--- src/rtl/ucsbece154b_perfmon.sv ---
// Branch/jump performance monitor: six live event counters plus a snapshot/shadow read port.
// Build option: define PERFMON_SATURATE_EN to make counters stick at all-ones instead of wrapping.
module ucsbece154b_perfmon (
    input  logic        clk,
    input  logic        reset,
    input  logic        BranchTakenF_i,
    input  logic        StallD_i,
    input  logic        FlushD_i,
    input  logic        FlushE_i,
    input  logic        ValidE_i,
    input  logic [6:0]  opE_i,
    input  logic        MispredictE_i,
    input  logic        freeze_i,
    input  logic        clear_i,
    input  logic        snap_req_i,
    output logic        snap_valid_o,
    input  logic        snap_ack_i,
    input  logic [2:0]  sel_i,
    output logic [31:0] data_o
);

    // state  | meaning
    // IDLE   | no snapshot held, waiting for snap_req_i
    // HELD   | shadow registers frozen and valid, waiting for snap_ack_i
    typedef enum logic {S_IDLE, S_HELD} state_t;

    localparam logic [6:0] OP_BRANCH = 7'b1100011;
    localparam logic [6:0] OP_JAL    = 7'b1101111;
    localparam logic [6:0] OP_JALR   = 7'b1100111;

    state_t            state_q, state_d;
    logic [5:0][31:0]  cnt_q, cnt_d;
    logic [5:0][31:0]  shadow_q, shadow_d;
    logic              pred_d_q, pred_d_d;
    logic              pred_e_q, pred_e_d;
    logic [5:0]        inc;
    logic              is_br, is_jmp;

    function automatic logic [31:0] bump(input logic [31:0] v);
`ifdef PERFMON_SATURATE_EN
        return (v == 32'hFFFF_FFFF) ? v : v + 32'd1;
`else
        return v + 32'd1;
`endif
    endfunction

    always_comb begin
        pred_d_d = pred_d_q;
        if (!StallD_i) pred_d_d = FlushD_i ? 1'b0 : BranchTakenF_i;
        pred_e_d = FlushE_i ? 1'b0 : pred_d_q;
    end

    // Index order matches the sel_i read map: CYC, INST, BR, BRMISS, JMP, JMPMISS
    always_comb begin
        is_br  = ValidE_i && (opE_i == OP_BRANCH);
        is_jmp = ValidE_i && ((opE_i == OP_JAL) || (opE_i == OP_JALR));
        inc[0] = 1'b1;
        inc[1] = ValidE_i;
        inc[2] = is_br;
        inc[3] = is_br && MispredictE_i;
        inc[4] = is_jmp;
        inc[5] = is_jmp && !pred_e_q;
    end

    always_comb begin
        cnt_d = cnt_q;
        if (clear_i) begin
            cnt_d = '0;
        end else if (!freeze_i) begin
            for (int i = 0; i < 6; i++) begin
                if (inc[i]) cnt_d[i] = bump(cnt_q[i]);
            end
        end
    end

    // Shadow captures the pre-update live values so a snapshot is a clean cut of one cycle
    always_comb begin
        state_d  = state_q;
        shadow_d = shadow_q;
        case (state_q)
            S_IDLE: begin
                if (snap_req_i) begin
                    shadow_d = cnt_q;
                    state_d  = S_HELD;
                end
            end
            S_HELD: begin
                if (snap_ack_i) state_d = S_IDLE;
            end
            default: state_d = S_IDLE;
        endcase
    end

    always_ff @(posedge clk) begin
        if (!reset) begin
            state_q  <= S_IDLE;
            cnt_q    <= '0;
            shadow_q <= '0;
            pred_d_q <= 1'b0;
            pred_e_q <= 1'b0;
        end else begin
            state_q  <= state_d;
            cnt_q    <= cnt_d;
            shadow_q <= shadow_d;
            pred_d_q <= pred_d_d;
            pred_e_q <= pred_e_d;
        end
    end

    assign snap_valid_o = (state_q == S_HELD);

    always_comb begin
        data_o = 32'd0;
        case (sel_i)
            3'd0: data_o = shadow_q[0];
            3'd1: data_o = shadow_q[1];
            3'd2: data_o = shadow_q[2];
            3'd3: data_o = shadow_q[3];
            3'd4: data_o = shadow_q[4];
            3'd5: data_o = shadow_q[5];
            default: data_o = 32'd0;
        endcase
    end

endmodule

--- config.mk ---
export PLATFORM = asap7
export DESIGN_NAME = ucsbece154b_perfmon
export DESIGN_NICKNAME = d
export VERILOG_FILES = /design/src/rtl/ucsbece154b_perfmon.sv
export SDC_FILE = /design/constraint.sdc
export NUM_CORES = 1
export LEC_CHECK = 0
export BUFFER_PORTS_ARGS = -buffer_cell BUFx3_ASAP7_75t_R
export CAP_MARGIN = 10
export CELL_PAD_IN_SITES_DETAIL_PLACEMENT = 0
export CELL_PAD_IN_SITES_GLOBAL_PLACEMENT = 1
export CORE_ASPECT_RATIO = 1.4
export CORE_UTILIZATION = 51
export CORNER = BC
export DETAILED_ROUTE_END_ITERATION = 7
export MAX_ROUTING_LAYER = M5
export PLACE_DENSITY_LB_ADDON = 0.1
export SLEW_MARGIN = 20
export SYNTH_ARGS = -nofsm -noshare
export SYNTH_HDL_FRONTEND = slang
export SYNTH_SLANG_ARGS = --single-unit
--- constraint.sdc ---
# times in ps, capacitances in fF
create_clock -name clk -period 271 [get_ports clk]
set_input_delay 13.55 -clock clk [delete_from_list [all_inputs] [get_ports clk]]
set_output_delay 13.55 -clock clk [all_outputs]
set_load 5 [all_outputs]
# Yosys cells after proc, flatten, opt, wreduce, memory -nomap -nowiden
# Index checks and enable logic that the tools add are counted.
# word_totals
ff_bits,387
inputBits,22
wordCells,52
# classes
addsub,6
eq_ne,8
muxes,5
bitwise,3
n_reduce_logical,15
# op_table
op,n
$add A32 B1 Y32 const B,6
$pmux W32 S6,1
$eq A7 B7 Y1 const B,3
$reduce_and A2 Y1,6
$eq A3 B2 Y1 const B,2
$eq A3 B3 Y1 const B,2
$logic_and A1 B1 Y1,4
$reduce_or A2 Y1,2
$eq A3 B1 Y1 const B,1
$logic_not A3 Y1,1
$mux W1,3
$not A1 Y1,3
$pmux W1 S2,1
$logic_not A1 Y1,1
$logic_or A1 B1 Y1,1

# Depth between registers and ports, before layout
# Gate-level depths: netlist of the first run.
# logic_depth
depth_word,5
ltp_mapped,7
mapped_depth_nobuf,5

# Worst setup path before layout of the first run
# OpenSTA, ideal clock, no wires.
# synth_path
kind,reg-to-reg
start,register cnt_q[0] (netlist bit)
end,register cnt_q[29] (netlist bit)
setup_time_ps,15.2
t_arrival_ps,203.9
required_time_ps,255.8
setup_slack_ps,51.9
path_stages_with_launch,7
path_buffers,1
period_less_slack_ps,219.1
path_cell_list,DFFHQNx1 > OR3x2 > OR4x1 > BUFx3 > OR4x1 > OAI21x1 > OA211x2
# synth_between
elab_chain_cells,1
# synth_lines
item,line_no,rtl
start: declaration,32,"logic [5:0][31:0] cnt_q, cnt_d;"
start signal: assignment,103,cnt_q <= cnt_d;
$add A32 B1 Y32,43,return v + 32'd1;
# No other way between the ends.
# A chain may end at the register's enable or synchronous reset.

# Worst setup path after layout of the first run
# layout_path
start,register cnt_q[5] (netlist bit)
end,register cnt_q[21] (netlist bit)
# The elaborated chain is that of the path after synthesis.

==> impl_metrics.yaml, run 1 <==
floorplanning:
  rows: 100
  die_area_um2: 629
  die_w_um: 21.5
  start_util_pct: 51.6
  die_y_um: 29.3
  pin_count: 55
  coreArea_um2: 525
clocking:
  clkTransAtPathRegs_ps: 23
  clock-sinks: 387
  cts_tree: "built"
  cts_setup_buffers: 0
  numCtsBuffers: 20
  root_buffer: "BUFx8"
  clockBufferDepth: 3
  h-tree-depth: 1
  clock_latency_ps: 72
layout:
  final_nets: 2085
  layout-drive-gt1-share_pct: 27.6
  nFillCells: 2686
  diodes: 0
  area_growth_pct: 6.05
run_status:
  outcome: "completed"
routing:
  vias: 18700
  drc_errors: 0
  dr.first_iter.drc_count: 592
  viasPerCell: 8.21
  dr.pass1.iters: 4
  wl_per_cell_um: 2.77
  ant_nets: 0
  routed_wl_um: 6310
synth:
  yosys-top-cells-area: "DFFHQNx1 (42%), OA211x2 (8.7%), NAND2x1 (7.6%), OR3x1 (5.4%), OAI22x1 (5.2%)"
  ys_ff_latch: 387
  syn_area_um2: 271
  syn_nets: 2070
  yosysSeqAreaShare_pct: 41.7
  synthMostInstantiatedCell: "DFFHQNx1"
  synth_top_cells_by_count: "DFFHQNx1 (387), NAND2x1 (236), INVx1 (216), OA211x2 (203), OR3x1 (167)"
  ys.warnings.count: 1
  netlist-cell-type-count: 30
  syn_inst: 2048
  synthFlopType: "DFFHQNx1"
  avgSynthCellArea_um2: 0.132
  synthArstFlopShare_pct: 0
  synth_top_area_cell: "DFFHQNx1"
  synth.top_cell.area_share_pct: 41.7
sta:
  slew_violations: 0
  tightest_slew_ps: 168
  setup-violations-final: 0
  finClkSkew_ps: 8.37
  tns_ps: 0
  fin_crit_ps: 244
  finalCritPeriodShare_pct: 90.2
  setup_ws_ps: 26.6
  rsz0062_at_grt: "no"
  max_clock_freq_ghz: 4.09
  hold_violations: 0
  max_slew_margin_pct: 47.4
worst_setup_path:
  slowest_stage: "DFFHQNx1"
  critPathArrivalTime_ps: 303
  critPathMaxStageDelay_ps: 47
  endpoint: "cnt_q[21]"
  crit_type: "reg -> reg"
  ff2ff_setup_slack_ps: 27
  end_kind: "flop"
  startpoint: "cnt_q[5]"
  cp_cell_sequence: "OR4x1 -> OR4x1 -> BUFx3 -> OR3x1 -> BUFx3 -> OAI21x1 -> AND3x1"
  cp-start-kind: "flop"
  crit_buf_inv: 2
  crit_family: "simple AND/OR/NAND/NOR gates"
  r2r_end: "cnt_q[21]"
  worstPathRequired_ps: 330
  timing.rr.start: "cnt_q[5]"
  reg2reg_depth: 7
  path_max_fanout: 8
  crit_cells: 7
power:
  p_per_area_nw_per_um2: 15300
  total_power_mw: 4.39
  leakage_nw: 181
  peakVddDrop_mv: 7.04
min_path:
  hp-start: "freeze_i"
  hp-class: "in -> reg"
placement:
  io_buffers: 54
  dp_slack_ps: 29.6
  hpwl_um: 4540
  gp_congestion: 0.683
global_routing:
  grt_max_degree: 70
  first_global_vias: 16800
  grt_usage_pct: 15.4
  grt_pass1_wl_um: 9460
  overflow: 0
run:
  cap_viol_max_count: 0
[worst register-to-register path: stages (launching register included)]
cell and delay, ps:
DFFHQNx1 47, OR4x1 34, OR4x1 45, BUFx3 30, OR3x1 25, BUFx3 20
OAI21x1 12, AND3x1 18
[stage by stage]
step                std cells  hold WS (ps)  util, %  cell area, um2
global placement         2208          30.0     52.6             276
floorplan                2048          18.2        -             271
detailed placement       2208          30.2     52.6             276
CTS                      2277         0.178     54.7             287
global route             2277          1.63     54.7             287
finish                   2277          2.75     54.7             287
[flip-flops by register name (all words and copies together) (netlist names)]
| signal | count |
|---|---|
| snap_valid_o | 1 |
| pred_d_q | 1 |
| pred_e_q | 1 |
| shadow_q | 192 |
| cnt_q | 192 |
[how the worst min path moves through the flow]
stage | end | depth (start not counted)
2_1_floorplan | pred_e_q | 2
3_5_place_dp | pred_e_q | 3
4_1_cts | pred_e_q | 7
6_report | cnt_q[1] | 6
3_3_place_gp | pred_e_q | 3
5_1_grt | cnt_q[107] | 6
[routing by layer]
layer	global-route usage (%)	up-vias	wire [um]
M1	-	7214	-
M2	27.8	10600	2480
M3	25.8	835	3310
M4	1.69	80	422
M5	1.57	0	100
M6	-	0	0
M7	-	-	0
[where the power goes]
group / internal [mW] / switching, mW / total [mW]
clock: 0.884 / 0.767 / 1.65
combinational: 0.188 / 0.239 / 0.427
sequential: 2.24 / 0.0725 / 2.31
[area by class of cell]
cell class / count / area (um2) / share of cell area [%]
Sequential cell: 387 / 113 / 39.3
Multi-Input combinational cell: 1297 / 138 / 47.9
Tap cell: 200 / 5.83 / 2.03
Clock inverter: 2 / 0.146 / 0.0507
Clock buffer: 34 / 8.59 / 2.99
Timing Repair Buffer: 140 / 12.6 / 4.40
Inverter: 217 / 9.52 / 3.31
[kinds of logic (layout without fill, tap and decap cells)]
logic type	count (synthesis)	in the layout	share of synthesized area [%]
simple gates	813	813	27.8
compound gates	414	414	18.8
flops	387	387	41.7
buf+inv	364	393	7.57
xor+xnor	70	70	4.18
[cells in the final DEF, fill, tap and decap left out, drive strengths merged]
| cell type | n |
|---|---|
| AND2 | 73 |
| AND3 | 93 |
| AND4 | 7 |
| AND5 | 8 |
| AO21 | 12 |
| AO31 | 4 |
| AOI21 | 26 |
| BUF | 174 |
| DFFHQN | 387 |
| INV | 219 |
| NAND2 | 236 |
| NOR2 | 21 |
| NOR3 | 8 |
| OA21 | 14 |
| OA211 | 203 |
| OAI21 | 59 |
| OAI22 | 96 |
| OR2 | 34 |
| OR3 | 169 |
| OR4 | 114 |
| OR5 | 50 |
| XNOR2 | 52 |
| XOR2 | 18 |
[timing repair]
item	4_1_cts	5_1_grt
gates resized for setup	0	0
hold buffers	33	0
endpoints found under the hold margin	52	0
Power figures use the tool's default switching activity.
==> run 2, diff against run 1 <==
REMOVE_ABC_BUFFERS = 1   (was unset)
==> run 2 against run 1 <==
  * Via count is essentially flat
  * Register-to-register slack is essentially flat
  * Combinational power about the same
  * Count of clock-buffer cells in the layout down 4
  * Power down 1.0%
  * Clock skew is 1.9 ps higher
  * Critical path depth down 2
  * Fmax about the same
  * Sequential power about the same
  * Highest routed layer unchanged
==> impl_metrics.yaml, run 2 (synthesis results as in run 1) <==
routing:
  routed_wl_um: 6190
  ant_nets: 0
  drc_errors: 0
  wl_per_cell_um: 2.70
  vias: 18700
  m2Wirelength_um: 2460
  wl_m4_um: 403
  dr.first_iter.drc_count: 577
  dr.pass1.iters: 5
  viasPerCell: 8.17
  m3_length_um: 3210
min_path:
  hp-start: "MispredictE_i"
  worstHoldPathCells: 5
  hp-class: "in -> reg"
  hold_path_end: "cnt_q[119]"
clocking:
  postCtsResizedCells: 0
  numCtsBuffers: 20
  cts_tree: "built"
  h-tree-depth: 1
  clock_latency_ps: 73
  cts_setup_buffers: 0
  root_buffer: "BUFx8"
  clock-sinks: 387
  clockBufferDepth: 3
  hold_buffers: 38
  clkTransAtPathRegs_ps: 19
worst_setup_path:
  worstPathRequired_ps: 330
  ff2ff_setup_slack_ps: 27
  crit_type: "reg -> reg"
  slowest_stage: "DFFHQNx1"
  cp-start-kind: "flop"
  cp_cell_sequence: "OR3x2 -> OR4x1 -> OR4x1 -> OR5x1 -> AOI21x1"
  reg2reg_depth: 5
  critPathArrivalTime_ps: 303
  path_max_fanout: 7
  crit_top_cell: "OR4x1"
  timing.rr.start: "cnt_q[0]"
  end_kind: "flop"
  critPathMaxStageDelay_ps: 50
  r2r_end: "cnt_q[23]"
layout:
  final_cell_area_um2: 288
  final_cell_mix: "DFFHQNx1 (387), NAND2x1 (235), INVx1 (216), OA211x2 (203), OR3x1 (167)"
  area_growth_pct: 6.42
  reg_top3: "cnt_q x192, shadow_q x192"
  final_nets: 2098
  mostFrequentLayoutCell: "DFFHQNx1"
  diodes: 0
  layout-drive-gt1-share_pct: 28.1
  final_cells: 2290
sta:
  setup_ws_ps: 26.7
  finalCritPeriodShare_pct: 90.2
  max_slew_margin_pct: 57.5
  tightest_slew_ps: 136
  max_clock_freq_ghz: 4.09
  setup-violations-final: 0
  hold_violations: 0
  slew_violations: 0
  rsz0062_at_grt: "no"
  finClkSkew_ps: 10.3
  fin_crit_ps: 244
  tns_ps: 0
placement:
  io_buffers: 54
  dpl_cell_area_um2: 277
  place_inst: 2216
  dp_slack_ps: 27.6
  gp_congestion: 0.652
  hpwl_um: 4480
global_routing:
  grt_max_degree: 80
  overflow: 0
  grt_usage_pct: 15.1
  grt_pass1_wl_um: 9350
  first_global_vias: 16800
run:
  cap_viol_max_count: 0
power:
  peakVddDrop_mv: 6.45
  leakage_nw: 182
  total_power_mw: 4.35
  p_per_area_nw_per_um2: 15100
floorplanning:
  die_y_um: 29.3
  rows: 100
  coreArea_um2: 525
  start_util_pct: 51.6
  die_w_um: 21.5
  die_area_um2: 629
  pin_count: 55
run_status:
  outcome: "completed"
==> run 2: critical path: cells and delay by family (launching register included) <==
kind            cells  cell delay, ps
simple gates        4             166
flops               1              50
compound gates      1              11
==> run 2: worst max path at each step <==
stage / startpoint / slack [ps] / end / cells past startpoint
6_report: cnt_q[0] / 27 / cnt_q[23] / 5
2_1_floorplan: snap_valid_o / -413 / shadow_q[100] / 2
5_1_grt: cnt_q[0] / 20 / cnt_q[23] / 5
4_1_cts: cnt_q[0] / 31 / cnt_q[23] / 5
3_3_place_gp: ValidE_i / 29 / cnt_q[85] / 7
3_5_place_dp: ValidE_i / 28 / cnt_q[85] / 7
==> run 2: where the power goes <==
| group | internal, mW | switching, mW |
|---|---|---|
| clock network | 0.819 | 0.786 |
| logic | 0.190 | 0.239 |
| registers | 2.24 | 0.0701 |
| total | 3.25 | 1.09 |
==> run 2: layout make-up <==
class | count | area (um2)
timing repair buffer | 153 | 13.8
clock buffer | 30 | 7.81
inverter | 217 | 9.52
sequential | 387 | 113
tap | 200 | 5.83
fill | 2695 | 237
multi-input combinational | 1297 | 138
clock inverter | 6 | 0.802
==> run 2: metrics by stage <==
step           util [%]  hold slack, ps
3_5_place_dp       52.8            29.5
4_1_cts            54.9           0.482
3_3_place_gp       52.8            29.1
5_1_grt            54.9            1.49
2_1_floorplan         -            13.6
6_report           54.9            5.13
==> run 2: layer usage <==
| layer | part of all wire [%] | GRT usage [%] | vias up |
|---|---|---|---|
| M5 | 1.8 | 1.68 | 0 |
| M7 | 0 | - | - |
| M3 | 52 | 25.3 | 861 |
| M4 | 6.5 | 1.52 | 89 |
| M6 | 0 | - | 0 |
| M1 | - | - | 7242 |
| M2 | 40 | 27.3 | 10500 |
==> run 3, diff against run 2 <==
clock period = 260 ps   (was 271 ps; I/O delays follow)
==> run 3 against run 2 <==
  * Non-clock buffer count rose by 8
  * Cell area grew 0.17%
  * Final cell count increased by 0.31%
  * Sequential share of layout area decreased by 0.067 points
  * Power is 3.1% higher
  * First-iteration DRC count shrank 15%
  * Register-to-register slack lost 6 ps
  * Clock power hardly changed
  * Critical path depth unchanged
  * Sequential power rose by 4%
  * Flip-flop and latch count is the same
==> impl_metrics.yaml, run 3 (synthesis results as in run 1) <==
power:
  p_seq_share_pct: 53.8
  p_switching_mw: 1.12
  swShare_pct: 24.9
  leakage_nw: 183
  power_frac_comb_pct: 10.0
  p_per_area_nw_per_um2: 15500
  intPower_mw: 3.36
  pwr-share-clk_pct: 36.1
  peakVddDrop_mv: 7.28
  total_power_mw: 4.48
worst_setup_path:
  critPathArrivalTime_ps: 291
  end_kind: "flop"
  worstPathRequired_ps: 312
  path_max_fanout: 11
  crit_type: "reg -> reg"
  cp-start-kind: "flop"
global_routing:
  grt_pass1_wl_um: 9210
  overflow: 0
  grt_max_degree: 61
  first_global_vias: 16700
  grt_usage_pct: 14.9
routing:
  drc_errors: 0
  routed_wl_um: 6150
  dr.first_iter.drc_count: 491
  ant_nets: 0
  dr.pass1.iters: 4
  wl_per_cell_um: 2.68
  vias: 18500
  viasPerCell: 8.06
layout:
  multi_input_area_um2: 138
  reg_top3: "cnt_q x192, shadow_q x192"
  seqCellArea_um2: 113
  final_core_util_pct: 55.0
  layout-drive-gt1-share_pct: 28.3
  final_nets: 2106
  area_growth_pct: 6.60
  mostFrequentLayoutCell: "DFFHQNx1"
  final_cell_mix: "DFFHQNx1 (387), NAND2x1 (235), INVx1 (216), OA211x2 (203), OR3x1 (167)"
  nFillCells: 2724
  diodes: 0
sta:
  setup_ws_ps: 21.1
  tns_ps: 0
  max_clock_freq_ghz: 4.19
  tightest_slew_ps: 123
  max_slew_margin_pct: 61.7
  hold_violations: 0
  finClkSkew_ps: 7.83
  setup-violations-final: 0
  fin_crit_ps: 239
  slew_violations: 0
  hold_slack_ps: 3.93
  rsz0062_at_grt: "no"
  finalCritPeriodShare_pct: 91.9
clocking:
  clkTransAtPathRegs_ps: 15
  numCtsBuffers: 20
  cts_tree: "built"
  clock_latency_ps: 70
  clock-sinks: 387
  h-tree-depth: 1
  root_buffer: "BUFx8"
  clockBufferDepth: 3
floorplanning:
  coreArea_um2: 525
  die_y_um: 29.3
  die_w_um: 21.5
  start_util_pct: 51.6
  rows: 100
  die_area_um2: 629
  pin_count: 55
run_status:
  outcome: "completed"
placement:
  hpwl_um: 4490
  gp_congestion: 0.649
  dp_slack_ps: 27.6
  io_buffers: 54
min_path:
  hp-class: "in -> reg"
run:
  cap_viol_max_count: 0
-- run 3: cell type report --
cell class | count | area share (%)
clock buffer | 33 | 2.70
clock inverter | 2 | 0.136
inverter | 217 | 3.30
multi-input combinational | 1297 | 47.7
sequential | 387 | 39.1
tap | 200 | 2.02
timing repair buffer | 161 | 5.08
-- run 3: metrics by stage --
| step | cell area [um2] | instances |
|---|---|---|
| after global routing | 289 | 2297 |
| final | 289 | 2297 |
| after global placement | 278 | 2223 |
| after CTS | 289 | 2297 |
| after floorplan | 260 | 1901 |
| after detailed placement | 278 | 2223 |
-- run 3: worst max-delay path: stages, from the launching register on --
cell and delay (ps):
DFFHQNx1 46, OR4x1 43, OR2x2 28, OR4x1 58, OR3x1 33, AOI21x1 9
-- run 3: metal layers --
metal,global-route usage [%],wire length (um),vias to the layer above
M1,-,-,7254
M2,26.5,2450,10500
M3,25.6,3250,744
M4,1.43,353,77
M5,1.57,99,0
M6,-,0,0
M7,-,0,-
-- run 3: power groups by stage --
stage,logic [mW],registers [mW],clock network (mW)
final,0.450,2.41,1.62
after global routing,0.470,2.41,1.68
after CTS,0.449,2.42,1.63
after detailed placement,0.435,2.49,0
after global placement,0.434,2.49,0
after floorplan,0.470,2.48,0
-- run 3: repair_timing --
| item | CTS | global route |
|---|---|---|
| hold buffers | 39 | 0 |
| endpoints found under the hold margin | 56 | 0 |
| setup buffers | 0 | 0 |
| resized for setup | 0 | 0 |
-- run 3: worst paths after layout --
| check | cells past startpoint | endpoint | slack [ps] | from |
|---|---|---|---|---|
| worst max-delay path | 5 | cnt_q[113] | 21 | cnt_q[98] |
| worst max register to register | 5 | cnt_q[113] | 21 | cnt_q[98] |
| worst min register to register | 1 | cnt_q[28] | 42 | cnt_q[28] |
| worst min-delay path | 5 | cnt_q[96] | 4 | MispredictE_i |
